==> config.mk <==
export PLATFORM = asap7
export DESIGN_NAME = timer_device_flat
export DESIGN_NICKNAME = d
export VERILOG_FILES = /design/src/rtl/timer_device_if.sv /design/src/rtl/timer_device.sv /design/src/flat_wrapper.sv
export SDC_FILE = /design/constraint.sdc
export NUM_CORES = 1
export LEC_CHECK = 0
export CAP_MARGIN = 25
export CORE_ASPECT_RATIO = 1.1
export CORE_MARGIN = 1.5
export CORE_UTILIZATION = 60
export CORNER = TC
export DETAILED_ROUTE_END_ITERATION = 8
export DONT_BUFFER_PORTS = 1
export PLACE_DENSITY = 0.9
export SLEW_MARGIN = 25
export SYNTH_ARGS = -nofsm -noshare
export SYNTH_HDL_FRONTEND = slang
export SYNTH_SLANG_ARGS = --single-unit
==> constraint.sdc <==
# times in ps, capacitances in fF
create_clock -name clk -period 500 [get_ports clk]
set_clock_uncertainty 10 [all_clocks]
set_input_delay 125 -clock clk [delete_from_list [all_inputs] [get_ports clk]]
set_output_delay 125 -clock clk [all_outputs]
set_load 2 [all_outputs]
==> src/rtl/timer_device_if.sv <==
// Bridge-bus link between the processor bridge (master) and a timer (slave).
// Dout is combinational on Addr in the slave.
interface timer_device_if;
    logic [1:0]  Addr;
    logic        WE;
    logic [31:0] Din;
    logic [31:0] Dout;

    modport master (output Addr, output WE, output Din, input Dout);
    modport slave  (input Addr, input WE, input Din, output Dout);
endinterface

==> src/rtl/timer_device.sv <==
// Memory-mapped countdown timer with one-shot and auto-reload modes.
// Word map: 0=CTRL, 1=PRESET, 2=COUNT (read-only), 3=reserved.
module timer_device #(
    parameter logic [31:0] PRESET_RST = 32'h0000_0000
) (
    input  logic          clk,
    input  logic          reset,
    timer_device_if.slave bus,
    output logic          IRQ
);
    typedef enum logic [1:0] {S_IDLE, S_CNT, S_INT} state_t;

    state_t      state_q, state_d;
    logic [3:0]  ctrl_q, ctrl_d;
    logic [31:0] preset_q, preset_d;
    logic [31:0] count_q, count_d;
    logic        flag_q, flag_d;

    logic enable, auto_reload, irq_mask;
    logic wr_ctrl, wr_preset;

    assign enable      = ctrl_q[0];
    assign auto_reload = (ctrl_q[2:1] == 2'b01);
    assign irq_mask    = ctrl_q[3];
    assign wr_ctrl     = bus.WE && (bus.Addr == 2'd0);
    assign wr_preset   = bus.WE && (bus.Addr == 2'd1);

    always_ff @(posedge clk or posedge reset) begin
        if (reset) begin
            state_q  <= S_IDLE;
            ctrl_q   <= '0;
            preset_q <= PRESET_RST;
            count_q  <= '0;
            flag_q   <= 1'b0;
        end else begin
            state_q  <= state_d;
            ctrl_q   <= ctrl_d;
            preset_q <= preset_d;
            count_q  <= count_d;
            flag_q   <= flag_d;
        end
    end

    always_comb begin
        state_d  = state_q;
        ctrl_d   = ctrl_q;
        preset_d = preset_q;
        count_d  = count_q;
        flag_d   = flag_q;

        // Clear first so an expiry on this same edge still sets the flag.
        if (!auto_reload && (wr_ctrl || wr_preset)) flag_d = 1'b0;

        case (state_q)
            S_IDLE: begin
                if (enable) begin
                    count_d = preset_q;
                    state_d = S_CNT;
                end
            end
            S_CNT: begin
                if (!enable) begin
                    state_d = S_IDLE;
                end else if (count_q > 32'd1) begin
                    count_d = count_q - 32'd1;
                end else begin
                    count_d = '0;
                    flag_d  = 1'b1;
                    state_d = S_INT;
                end
            end
            S_INT: begin
                if (auto_reload) flag_d = 1'b0;
                else             ctrl_d[0] = 1'b0;
                state_d = S_IDLE;
            end
            default: state_d = S_IDLE;
        endcase

        // Bus writes applied last so a CTRL write overrides the enable auto-clear.
        if (wr_ctrl)   ctrl_d   = bus.Din[3:0];
        if (wr_preset) preset_d = bus.Din;
    end

    always_comb begin
        case (bus.Addr)
            2'd0:    bus.Dout = {28'b0, ctrl_q};
            2'd1:    bus.Dout = preset_q;
            2'd2:    bus.Dout = count_q;
            default: bus.Dout = '0;
        endcase
    end

    assign IRQ = flag_q & irq_mask;
endmodule

==> src/flat_wrapper.sv <==
// flat-port wrapper written by rule: the top's interface ports become plain ports
module timer_device_flat 
#(
    parameter logic [31:0] PRESET_RST = 32'h0000_0000
)
  (clk, reset, IRQ, bus_Addr, bus_WE, bus_Din, bus_Dout);
  timer_device_if bus_i ();
  input  logic clk;
  input  logic reset;
  output logic IRQ;
  input wire logic [$bits(bus_i.Addr)-1:0] bus_Addr;
  input wire logic [$bits(bus_i.WE)-1:0] bus_WE;
  input wire logic [$bits(bus_i.Din)-1:0] bus_Din;
  output wire logic [$bits(bus_i.Dout)-1:0] bus_Dout;
  assign bus_i.Addr = bus_Addr;
  assign bus_i.WE = bus_WE;
  assign bus_i.Din = bus_Din;
  assign bus_Dout = bus_i.Dout;
  timer_device #(.PRESET_RST(PRESET_RST)) u_core (.clk(clk), .reset(reset), .bus(bus_i), .IRQ(IRQ));
endmodule
==> impl_metrics.yaml, run 1 <==
sta:
  tns_ps: 0
  worst_pin_slew_ps: 192
  setup_violations: 0
  setup_ws_ps: 80.3
  timing_hold_violations_final: 0
  finalMaxSlewViolations: 0
  rsz0062_at_grt: "false"
  maxSlewHeadroom: 0.399
  fin_crit_sh: 0.839
  period_needed_ps: 420
  clock.fmax_ghz: 2.38
critical_path:
  r2r_slack_ps: 80
  worst_setup_path_end_kind: "flop"
  crit_start: "u_core.state_q[0]"
  critPathLaunchType: "flop"
  r2r-start: "u_core.state_q[0]"
  worstSetupPathType: "reg2reg"
  critPathMaxFanout: 23
  r2r_cells: 5
  worst_r2r_endpoint: "u_core.count_q[13]"
  crit_required_ps: 548
  critPathArrivalTime_ps: 468
min_path:
  worstHoldPathCells: 1
  hold_path_class: "in2reg"
  holdPathEnd: "u_core.preset_q[4]"
  min_from: "bus_Din[4]"
global_route:
  grtUsageTotal: 0.0956
  grt_pass1_wl_mm: 2.41
  busiest_layer: "M2"
  grtUsagem3: 0.195
  grtUsagem2: 0.205
  grt_overflow: 0
  grt_max_degree: 65
  grt_use_m4: 0.0400
  grt_pass1_vias: 4641
route:
  ant_nets: 0
  wl_m4_microns: 223
  drt-total-wl_mm: 1.54
  firstDrtPassIters: 4
  vias_per_cell: 8.44
  drt_iter0_drc: 156
  drc: 0
  wl_per_cell_microns: 2.45
  drt-m2-wl_microns: 489
  m3_length_microns: 768
  via_count: 5301
finish:
  diodes: 0
  fin_area_sq_um: 73.5
  utilization: 0.644
  drive_gt1_frac: 0.192
  final_nets: 579
  syn_to_final_growth_pct: 4.17
  final_cells: 628
place:
  dp_hpwl_mm: 1.11
  gp_congestion: 0.622
  placed_cells: 613
  io_buffers: 0
  placed_area_sq_um: 72.1
  pre_cts_ws_ps: 94.6
outcome:
  status: "finished, final reports clean"
logic_synthesis:
  yosys-top-cells-area: "DFFASRHQNx1 (38%), OAI22x1 (8.5%), OA21x2 (6.2%)"
  synth_cell_types: 33
  netlist_area_sq_um: 70.6
  syn_area_per_cell_sq_um: 0.138
  synth_area_leader_cell: "DFFASRHQNx1"
  seq_area_frac_synth: 0.381
  synth_seq_cells: 71
  synthArstFlopShare: 1.00
  ys.flop_type: "DFFASRHQNx1"
  synth_cells: 512
  synth_top_area_frac: 0.381
  yosysWarnings: 1
floorplan:
  die_area_sq_um: 192
  core_area_sq_um: 114
  die_y_microns: 14.4
  start_util: 0.618
  ioPinCount: 70
  die_w_microns: 13.3
  rows: 41
power:
  p_per_area_mw_per_mm2: 9200
  ir_worst_vdd_mv: 4.66
  leakagePower_nw: 45.1
cts:
  cts.sinks: 71
  h-tree-depth: 3
  cts_buffers: 9
  cts-hold-fix-buffers: 0
  clk_latency_ps: 64
  clock_path_buffers: 2
  cts_setup_buffers: 0
  cts.reportedPaths.clkPinSlew_ps: 23
  cts.repair.resized: 0
  ctsRootBufferMaster: "BUFx4"
  cts_tree: "done"
job:
  max_cap_violations: 0
metal layers:
metal  vias up  share of wire
M1        1846              -
M2        2896           0.32
M3         497           0.50
M4          62           0.15
M5           0          0.037
M6           0              0
M7           -              0
cell type report:
type / instances / area [sq um]
Clock buffer: 12 / 1.24
Clock inverter: 3 / 0.233
Fill cell: 587 / 40.6
Inverter: 38 / 1.68
Multi-Input combinational cell: 343 / 37.2
Sequential cell: 71 / 26.9
Tap cell: 82 / 2.39
Tie cell: 71 / 3.11
Timing Repair Buffer: 8 / 0.758
stage by stage:
| step | hold slack, ps | power [W] |
|---|---|---|
| 2_1_floorplan | 53.1 | 0.000573 |
| 5_1_grt | 50.6 | 0.000696 |
| 3_5_place_dp | 55.2 | 0.000572 |
| 3_3_place_gp | 55.0 | 0.000565 |
| 6_report | 54.2 | 0.000677 |
| 4_1_cts | 54.1 | 0.000672 |
critical path, cell delays in order (launching register included):
cell and delay, ps:
DFFASRHQNx1 61, INVx1 45, NAND2x1 83, AO31x2 103
NOR2x1 62, AO221x1 44
synth_stat cells (3+ instances only):
cell,count
INVx1,38
AND5x1,21
AO32x1,5
OR4x1,6
NAND2x1,50
AND3x1,30
OAI22x1,41
AND4x1,33
BUFx3,3
OR3x1,23
BUFx2,50
NOR2x1,12
AO211x2,4
AND2x2,21
AOI211x1,3
DFFASRHQNx1,71
OA211x2,3
OA21x2,43
OAI21x1,15
AO21x1,7
BUFx6f,5
OA22x2,4
NOR3x1,8
AO221x1,4
cell families (layout without fill, tap and decap cells):
| family | after synthesis | count (layout) | share of synthesized area |
|---|---|---|---|
| other cells | 1 | 71 | 0.000620 |
| flops | 71 | 71 | 0.381 |
| simple gates | 211 | 211 | 0.290 |
| compound gates | 132 | 132 | 0.238 |
| buf+inv | 97 | 61 | 0.0909 |
worst max path at each step:
stage / endpoint / slack (ps) / cells past startpoint
floorplan: bus_Dout[11] / 56 / 5
global placement: u_core.count_q[13] / 100 / 5
detailed placement: u_core.count_q[13] / 95 / 5
CTS: u_core.count_q[13] / 91 / 5
global route: u_core.count_q[13] / 69 / 5
finish: u_core.count_q[13] / 80 / 5
layout by cell type, fill, tap and decap left out, types with 2 or more instances in the layout:
master,n
TIEHIx1,71
OA21x2,43
NOR2x1,12
AOI211x1,3
OR2x2,2
BUFx4,9
AND4x2,2
BUFx3,7
BUFx2,2
OAI22x1,41
AND3x1,30
OAI21x1,15
OA211x2,3
AND5x1,21
AND4x1,33
AO21x1,7
INVx1,37
INVx3,2
AO32x1,5
OR4x1,6
AO221x1,4
AO211x2,4
DFFASRHQNx1,71
AND2x2,21
NOR3x1,8
NAND2x1,50
OA22x2,4
NAND3x1,2
OR3x1,23
where the power goes:
group	total, W	switching, W	internal [W]
sequential	0.000345	0.000115	0.000230
clock	0.000104	0.0000587	0.0000454
combinational	0.000227	0.000118	0.000109
sequential cells by signal (all words and copies together), names as in the netlist:
| register | cells |
|---|---|
| u_core.count_q | 32 |
| u_core.ctrl_q | 4 |
| u_core.flag_q | 1 |
| u_core.preset_q | 32 |
| u_core.state_q | 2 |
Note: power is estimated with default switching activity, not from simulation.
==> run 2: changes to the inputs <==
Settings changed: CORE_UTILIZATION 60 to 58, PLACE_DENSITY 0.9 to 0.91.
Clock period 500 ps to 380 ps, I/O delays scaled along.
==> run 2 against run 1 <==
Effect of this change: wire length is 6.4% higher; sequential power is 13% higher; fmax is 24% higher; clock power is 52% higher; critical path type unchanged; critical endpoint is now u_core.count_q[26].
==> impl_metrics.yaml, run 2 (synthesis gave the netlist of run 1 again) <==
power:
  leakagePower_nw: 50.2
  ir_worst_vdd_mv: 7.05
  p_per_area_mw_per_mm2: 12600
critical_path:
  worst_setup_path_end_kind: "flop"
  critPathMaxFanout: 12
  critical-path-slowest-cell: "DFFASRHQNx1"
  crit_top_cell: "AND4x2"
  crit_required_ps: 418
  worstSetupPathType: "reg2reg"
  path_cells: "AND4x2, AND4x2, AND4x1, AND5x1, AO211x2"
  path_delay_family: "simple AND/OR/NAND/NOR gates"
  critPathLaunchType: "flop"
  critPathBufInv: 0
  max_stage_delay_ps: 82
  critPathArrivalTime_ps: 377
cts:
  cts_tree: "done"
  cts.repair.resized: 0
  cts-hold-fix-buffers: 0
  cts_buffers: 9
  h-tree-depth: 3
  cts.sinks: 71
  cts.reportedPaths.clkPinSlew_ps: 26
  clock_path_buffers: 2
  ctsRootBufferMaster: "BUFx4"
  clk_latency_ps: 65
  cts_setup_buffers: 0
floorplan:
  rows: 42
  core_area_sq_um: 119
  die_area_sq_um: 197
  die_y_microns: 14.6
  die_w_microns: 13.5
  start_util: 0.594
  ioPinCount: 70
finish:
  fin_area_sq_um: 77.1
  syn_to_final_growth_pct: 9.17
  fill_cells: 566
  diodes: 0
  drive_gt1_frac: 0.237
  multi_input_area_sq_um: 37.3
  final_cell_mix: "DFFASRHQNx1 (71), TIEHIx1 (71), NAND2x1 (49)"
  reg_top3: "u_core.count_q (32), u_core.preset_q (32), u_core.ctrl_q (4)"
  regArea_sq_um: 26.9
  final_cells: 661
  final_nets: 609
sta:
  rsz0062_at_grt: "false"
  period_needed_ps: 340
  finalMaxSlewViolations: 0
  setup_violations: 0
  timing_hold_violations_final: 0
  worst_pin_slew_ps: 147
  fin_crit_sh: 0.894
  tns_ps: 0
  holdWs_ps: 23.8
  maxSlewHeadroom: 0.541
  clock.fmax_ghz: 2.95
route:
  wl_per_cell_microns: 2.47
  drt-total-wl_mm: 1.64
  drt-m2-wl_microns: 493
  drc: 0
  firstDrtPassIters: 4
  m3_length_microns: 809
  ant_nets: 0
  drt_iter0_drc: 125
  wl_m4_microns: 246
  via_count: 5422
  vias_per_cell: 8.20
outcome:
  status: "finished, final reports clean"
job:
  max_cap_violations: 0
place:
  dp_hpwl_mm: 1.21
  gp_congestion: 0.650
  io_buffers: 0
  placed_cells: 645
  placed_area_sq_um: 75.3
global_route:
  grt_overflow: 0
  grt_pass1_wl_mm: 2.57
  grt_max_degree: 65
  grtUsageTotal: 0.101
  grt_pass1_vias: 4918
min_path:
  hold_path_class: "in2reg"
[run 2: layout make-up]
class,count,share of cell area
clock buffers,12,0.0191
clock inverters,4,0.00416
inverters,38,0.0218
multi-input cells,343,0.484
flip-flops and latches,71,0.349
well taps,84,0.0318
tie cells,71,0.0403
repair buffers,38,0.0499
[run 2: final timing paths]
check | from | endpoint | slack, ps | cells past startpoint
max | u_core.count_q[6] | u_core.count_q[26] | 40 | 5
min | bus_Din[0] | u_core.preset_q[0] | 24 | 1
max reg2reg | u_core.count_q[6] | u_core.count_q[26] | 40 | 5
min reg2reg | u_core.preset_q[31] | u_core.count_q[31] | 56 | 1
max in group asynchronous | reset | u_core.preset_q[27] | 228 | 2
min in group asynchronous | reset | u_core.preset_q[2] | 31 | 1
[run 2: per-stage QoR]
step           total power (W)  worst slack [ps]   util
4_1_cts               0.000965              46.8  0.649
2_1_floorplan         0.000755              18.3      -
6_report              0.000970              40.5  0.649
3_3_place_gp          0.000800              56.8  0.634
5_1_grt               0.000998              36.4  0.649
3_5_place_dp          0.000810              52.8  0.634
[run 2: layer usage]
| metal | vias to the layer above | global-route usage | part of all wire |
|---|---|---|---|
| M1 | 1907 | - | - |
| M2 | 2870 | 0.219 | 0.30 |
| M3 | 573 | 0.201 | 0.49 |
| M4 | 68 | 0.0372 | 0.15 |
| M5 | 4 | 0.0369 | 0.051 |
| M6 | 0 | 0 | 0.00061 |
| M7 | - | 0 | 0 |
[run 2: power by group]
part | internal [W] | switching [W] | leakage (nW)
combinational | 0.000188 | 0.000233 | 34.8
clock | 0.0000755 | 0.0000826 | 2.22
sequential | 0.000302 | 0.0000884 | 13.2
==> run 3: changes to the inputs <==
Settings changed: CORE_UTILIZATION 58 to 40, PLACE_DENSITY 0.91 to 0.69.
Clock period 380 ps to 410 ps, I/O delays scaled along.
==> run 3 against run 2 <==
Effect of this change: die area is 35% higher; setup slack improved by 0.71 ps; non-clock buffer count decreased by 13; sequential power fell by 1%; global-route usage fell by 2.3 points; flip-flop and latch count is the same; fmax fell by 7.9%; wire length increased by 3.9%; clock power shrank 9%; first-iteration DRC count rose by 75%.
==> impl_metrics.yaml, run 3 (synthesis gave the netlist of run 1 again) <==
power:
  ir_worst_vdd_mv: 2.47
  power_frac_clock: 0.164
  internal_power_w: 0.000501
  leakagePower_nw: 48.0
  switchingPower_w: 0.000370
  fin_total_pwr_w: 0.000871
  p_per_area_mw_per_mm2: 11400
  pwr-share-comb: 0.393
  seq_power_share: 0.444
  p_sw_frac: 0.425
route:
  wl_per_cell_microns: 2.55
  drt_iter0_drc: 219
  drc: 0
  via_count: 5309
  m3_length_microns: 834
  ant_nets: 0
  drt-total-wl_mm: 1.70
  firstDrtPassIters: 4
  drt-m2-wl_microns: 595
  wl_m4_microns: 196
  vias_per_cell: 7.97
sta:
  clock.fmax_ghz: 2.71
  period_needed_ps: 369
  fin_crit_sh: 0.900
  rsz0062_at_grt: "false"
  finalMaxSlewViolations: 0
  maxSlewHeadroom: 0.476
  worst_pin_slew_ps: 168
  setup_violations: 0
  timing_hold_violations_final: 0
  tns_ps: 0
cts:
  cts_setup_buffers: 0
  cts.sinks: 71
  ctsRootBufferMaster: "BUFx4"
  clk_latency_ps: 65
  cts_buffers: 9
  cts.repair.resized: 0
  h-tree-depth: 3
  cts-hold-fix-buffers: 0
  cts_tree: "done"
  clock_path_buffers: 2
  cts.reportedPaths.clkPinSlew_ps: 26
critical_path:
  critPathBufInv: 0
  max_stage_delay_ps: 89
  worstSetupPathType: "reg2reg"
  critPathArrivalTime_ps: 417
  crit_required_ps: 458
  critical-path-slowest-cell: "OR4x1"
  path_cells: "AND4x1, NAND2x1, OR4x1, AND5x1, OR4x2"
  worst_setup_path_end_kind: "flop"
  critPathMaxFanout: 20
  path_delay_family: "simple AND/OR/NAND/NOR gates"
  critPathLaunchType: "flop"
finish:
  syn_to_final_growth_pct: 7.85
  fill_cells: 892
  final_nets: 596
  final_cell_mix: "DFFASRHQNx1 (71), TIEHIx1 (71), NAND2x1 (50)"
  reg_top3: "u_core.count_q (32), u_core.preset_q (32), u_core.ctrl_q (4)"
  drive_gt1_frac: 0.218
  diodes: 0
  utilization: 0.438
  final_cells: 666
outcome:
  status: "finished, final reports clean"
global_route:
  grt_use_m4: 0.0248
  grt_overflow: 0
  busiest_layer: "M2"
  grt_pass1_vias: 4759
  grtUsageTotal: 0.0777
  grt_pass1_wl_mm: 2.61
  grtUsagem3: 0.156
  grtUsagem2: 0.173
  grt_max_degree: 55
place:
  io_buffers: 0
  placed_cells: 650
  gp_congestion: 0.589
  dp_hpwl_mm: 1.24
min_path:
  hold_path_class: "in2reg"
floorplan:
  ioPinCount: 70
  core_area_sq_um: 174
  die_area_sq_um: 265
  die_w_microns: 15.7
  rows: 51
  die_y_microns: 16.9
  start_util: 0.406
job:
  max_cap_violations: 0
==> run 3: cell types whose count changed in the layout (fill, tap and decap cells not counted), sizes merged <==
cell  previous run  this run
BUF             50        37
==> run 3: cell type report <==
type / instances / area, sq um / share of cell area
inverters: 38 / 1.68 / 0.0220
well taps: 102 / 2.97 / 0.0391
clock buffers: 12 / 1.37 / 0.0180
flip-flops and latches: 71 / 26.9 / 0.354
repair buffers: 25 / 2.54 / 0.0333
tie cells: 71 / 3.11 / 0.0408
clock inverters: 4 / 0.335 / 0.00440
multi-input cells: 343 / 37.2 / 0.489
==> run 3: path summary, 6_finish.rpt <==
kind / from / end / slack, ps / cells past startpoint
max in group asynchronous: reset / u_core.state_q[1] / 240 / 2
hold / removal: bus_Din[19] / u_core.preset_q[19] / 29 / 1
min in group asynchronous: reset / u_core.preset_q[13] / 44 / 1
setup reg to reg: u_core.count_q[12] / u_core.count_q[29] / 41 / 5
setup / recovery: u_core.count_q[12] / u_core.count_q[29] / 41 / 5
hold reg to reg: u_core.preset_q[31] / u_core.count_q[31] / 55 / 1
==> run 3: power by group through the flow <==
stage	logic, W	clock network, W	registers, W
CTS	0.000341	0.000143	0.000384
floorplan	0.000368	0	0.000332
finish	0.000342	0.000143	0.000386
global placement	0.000336	0	0.000388
global route	0.000358	0.000150	0.000391
detailed placement	0.000340	0	0.000390
==> run 3: layer usage <==
metal	vias up	part of all wire
M1	1881	-
M2	2977	0.35
M3	391	0.49
M4	60	0.12
M5	0	0.042
M6	0	0
M7	-	0
==> run 3: through the flow <==
stage	cell area, sq um	setup slack, ps	hold slack (ps)
floorplan	73.7	10.7	53.1
global placement	74.4	56.3	55.2
detailed placement	74.4	52.5	55.7
CTS	76.1	46.6	28.9
global route	76.1	34.4	25.2
finish	76.1	41.2	28.7
==> run 3: worst register-to-register path: stages, from the launching register on <==
cell and delay (ps):
DFFASRHQNx1 83, AND4x1 66, NAND2x1 16, OR4x1 89, AND5x1 54, OR4x2 44
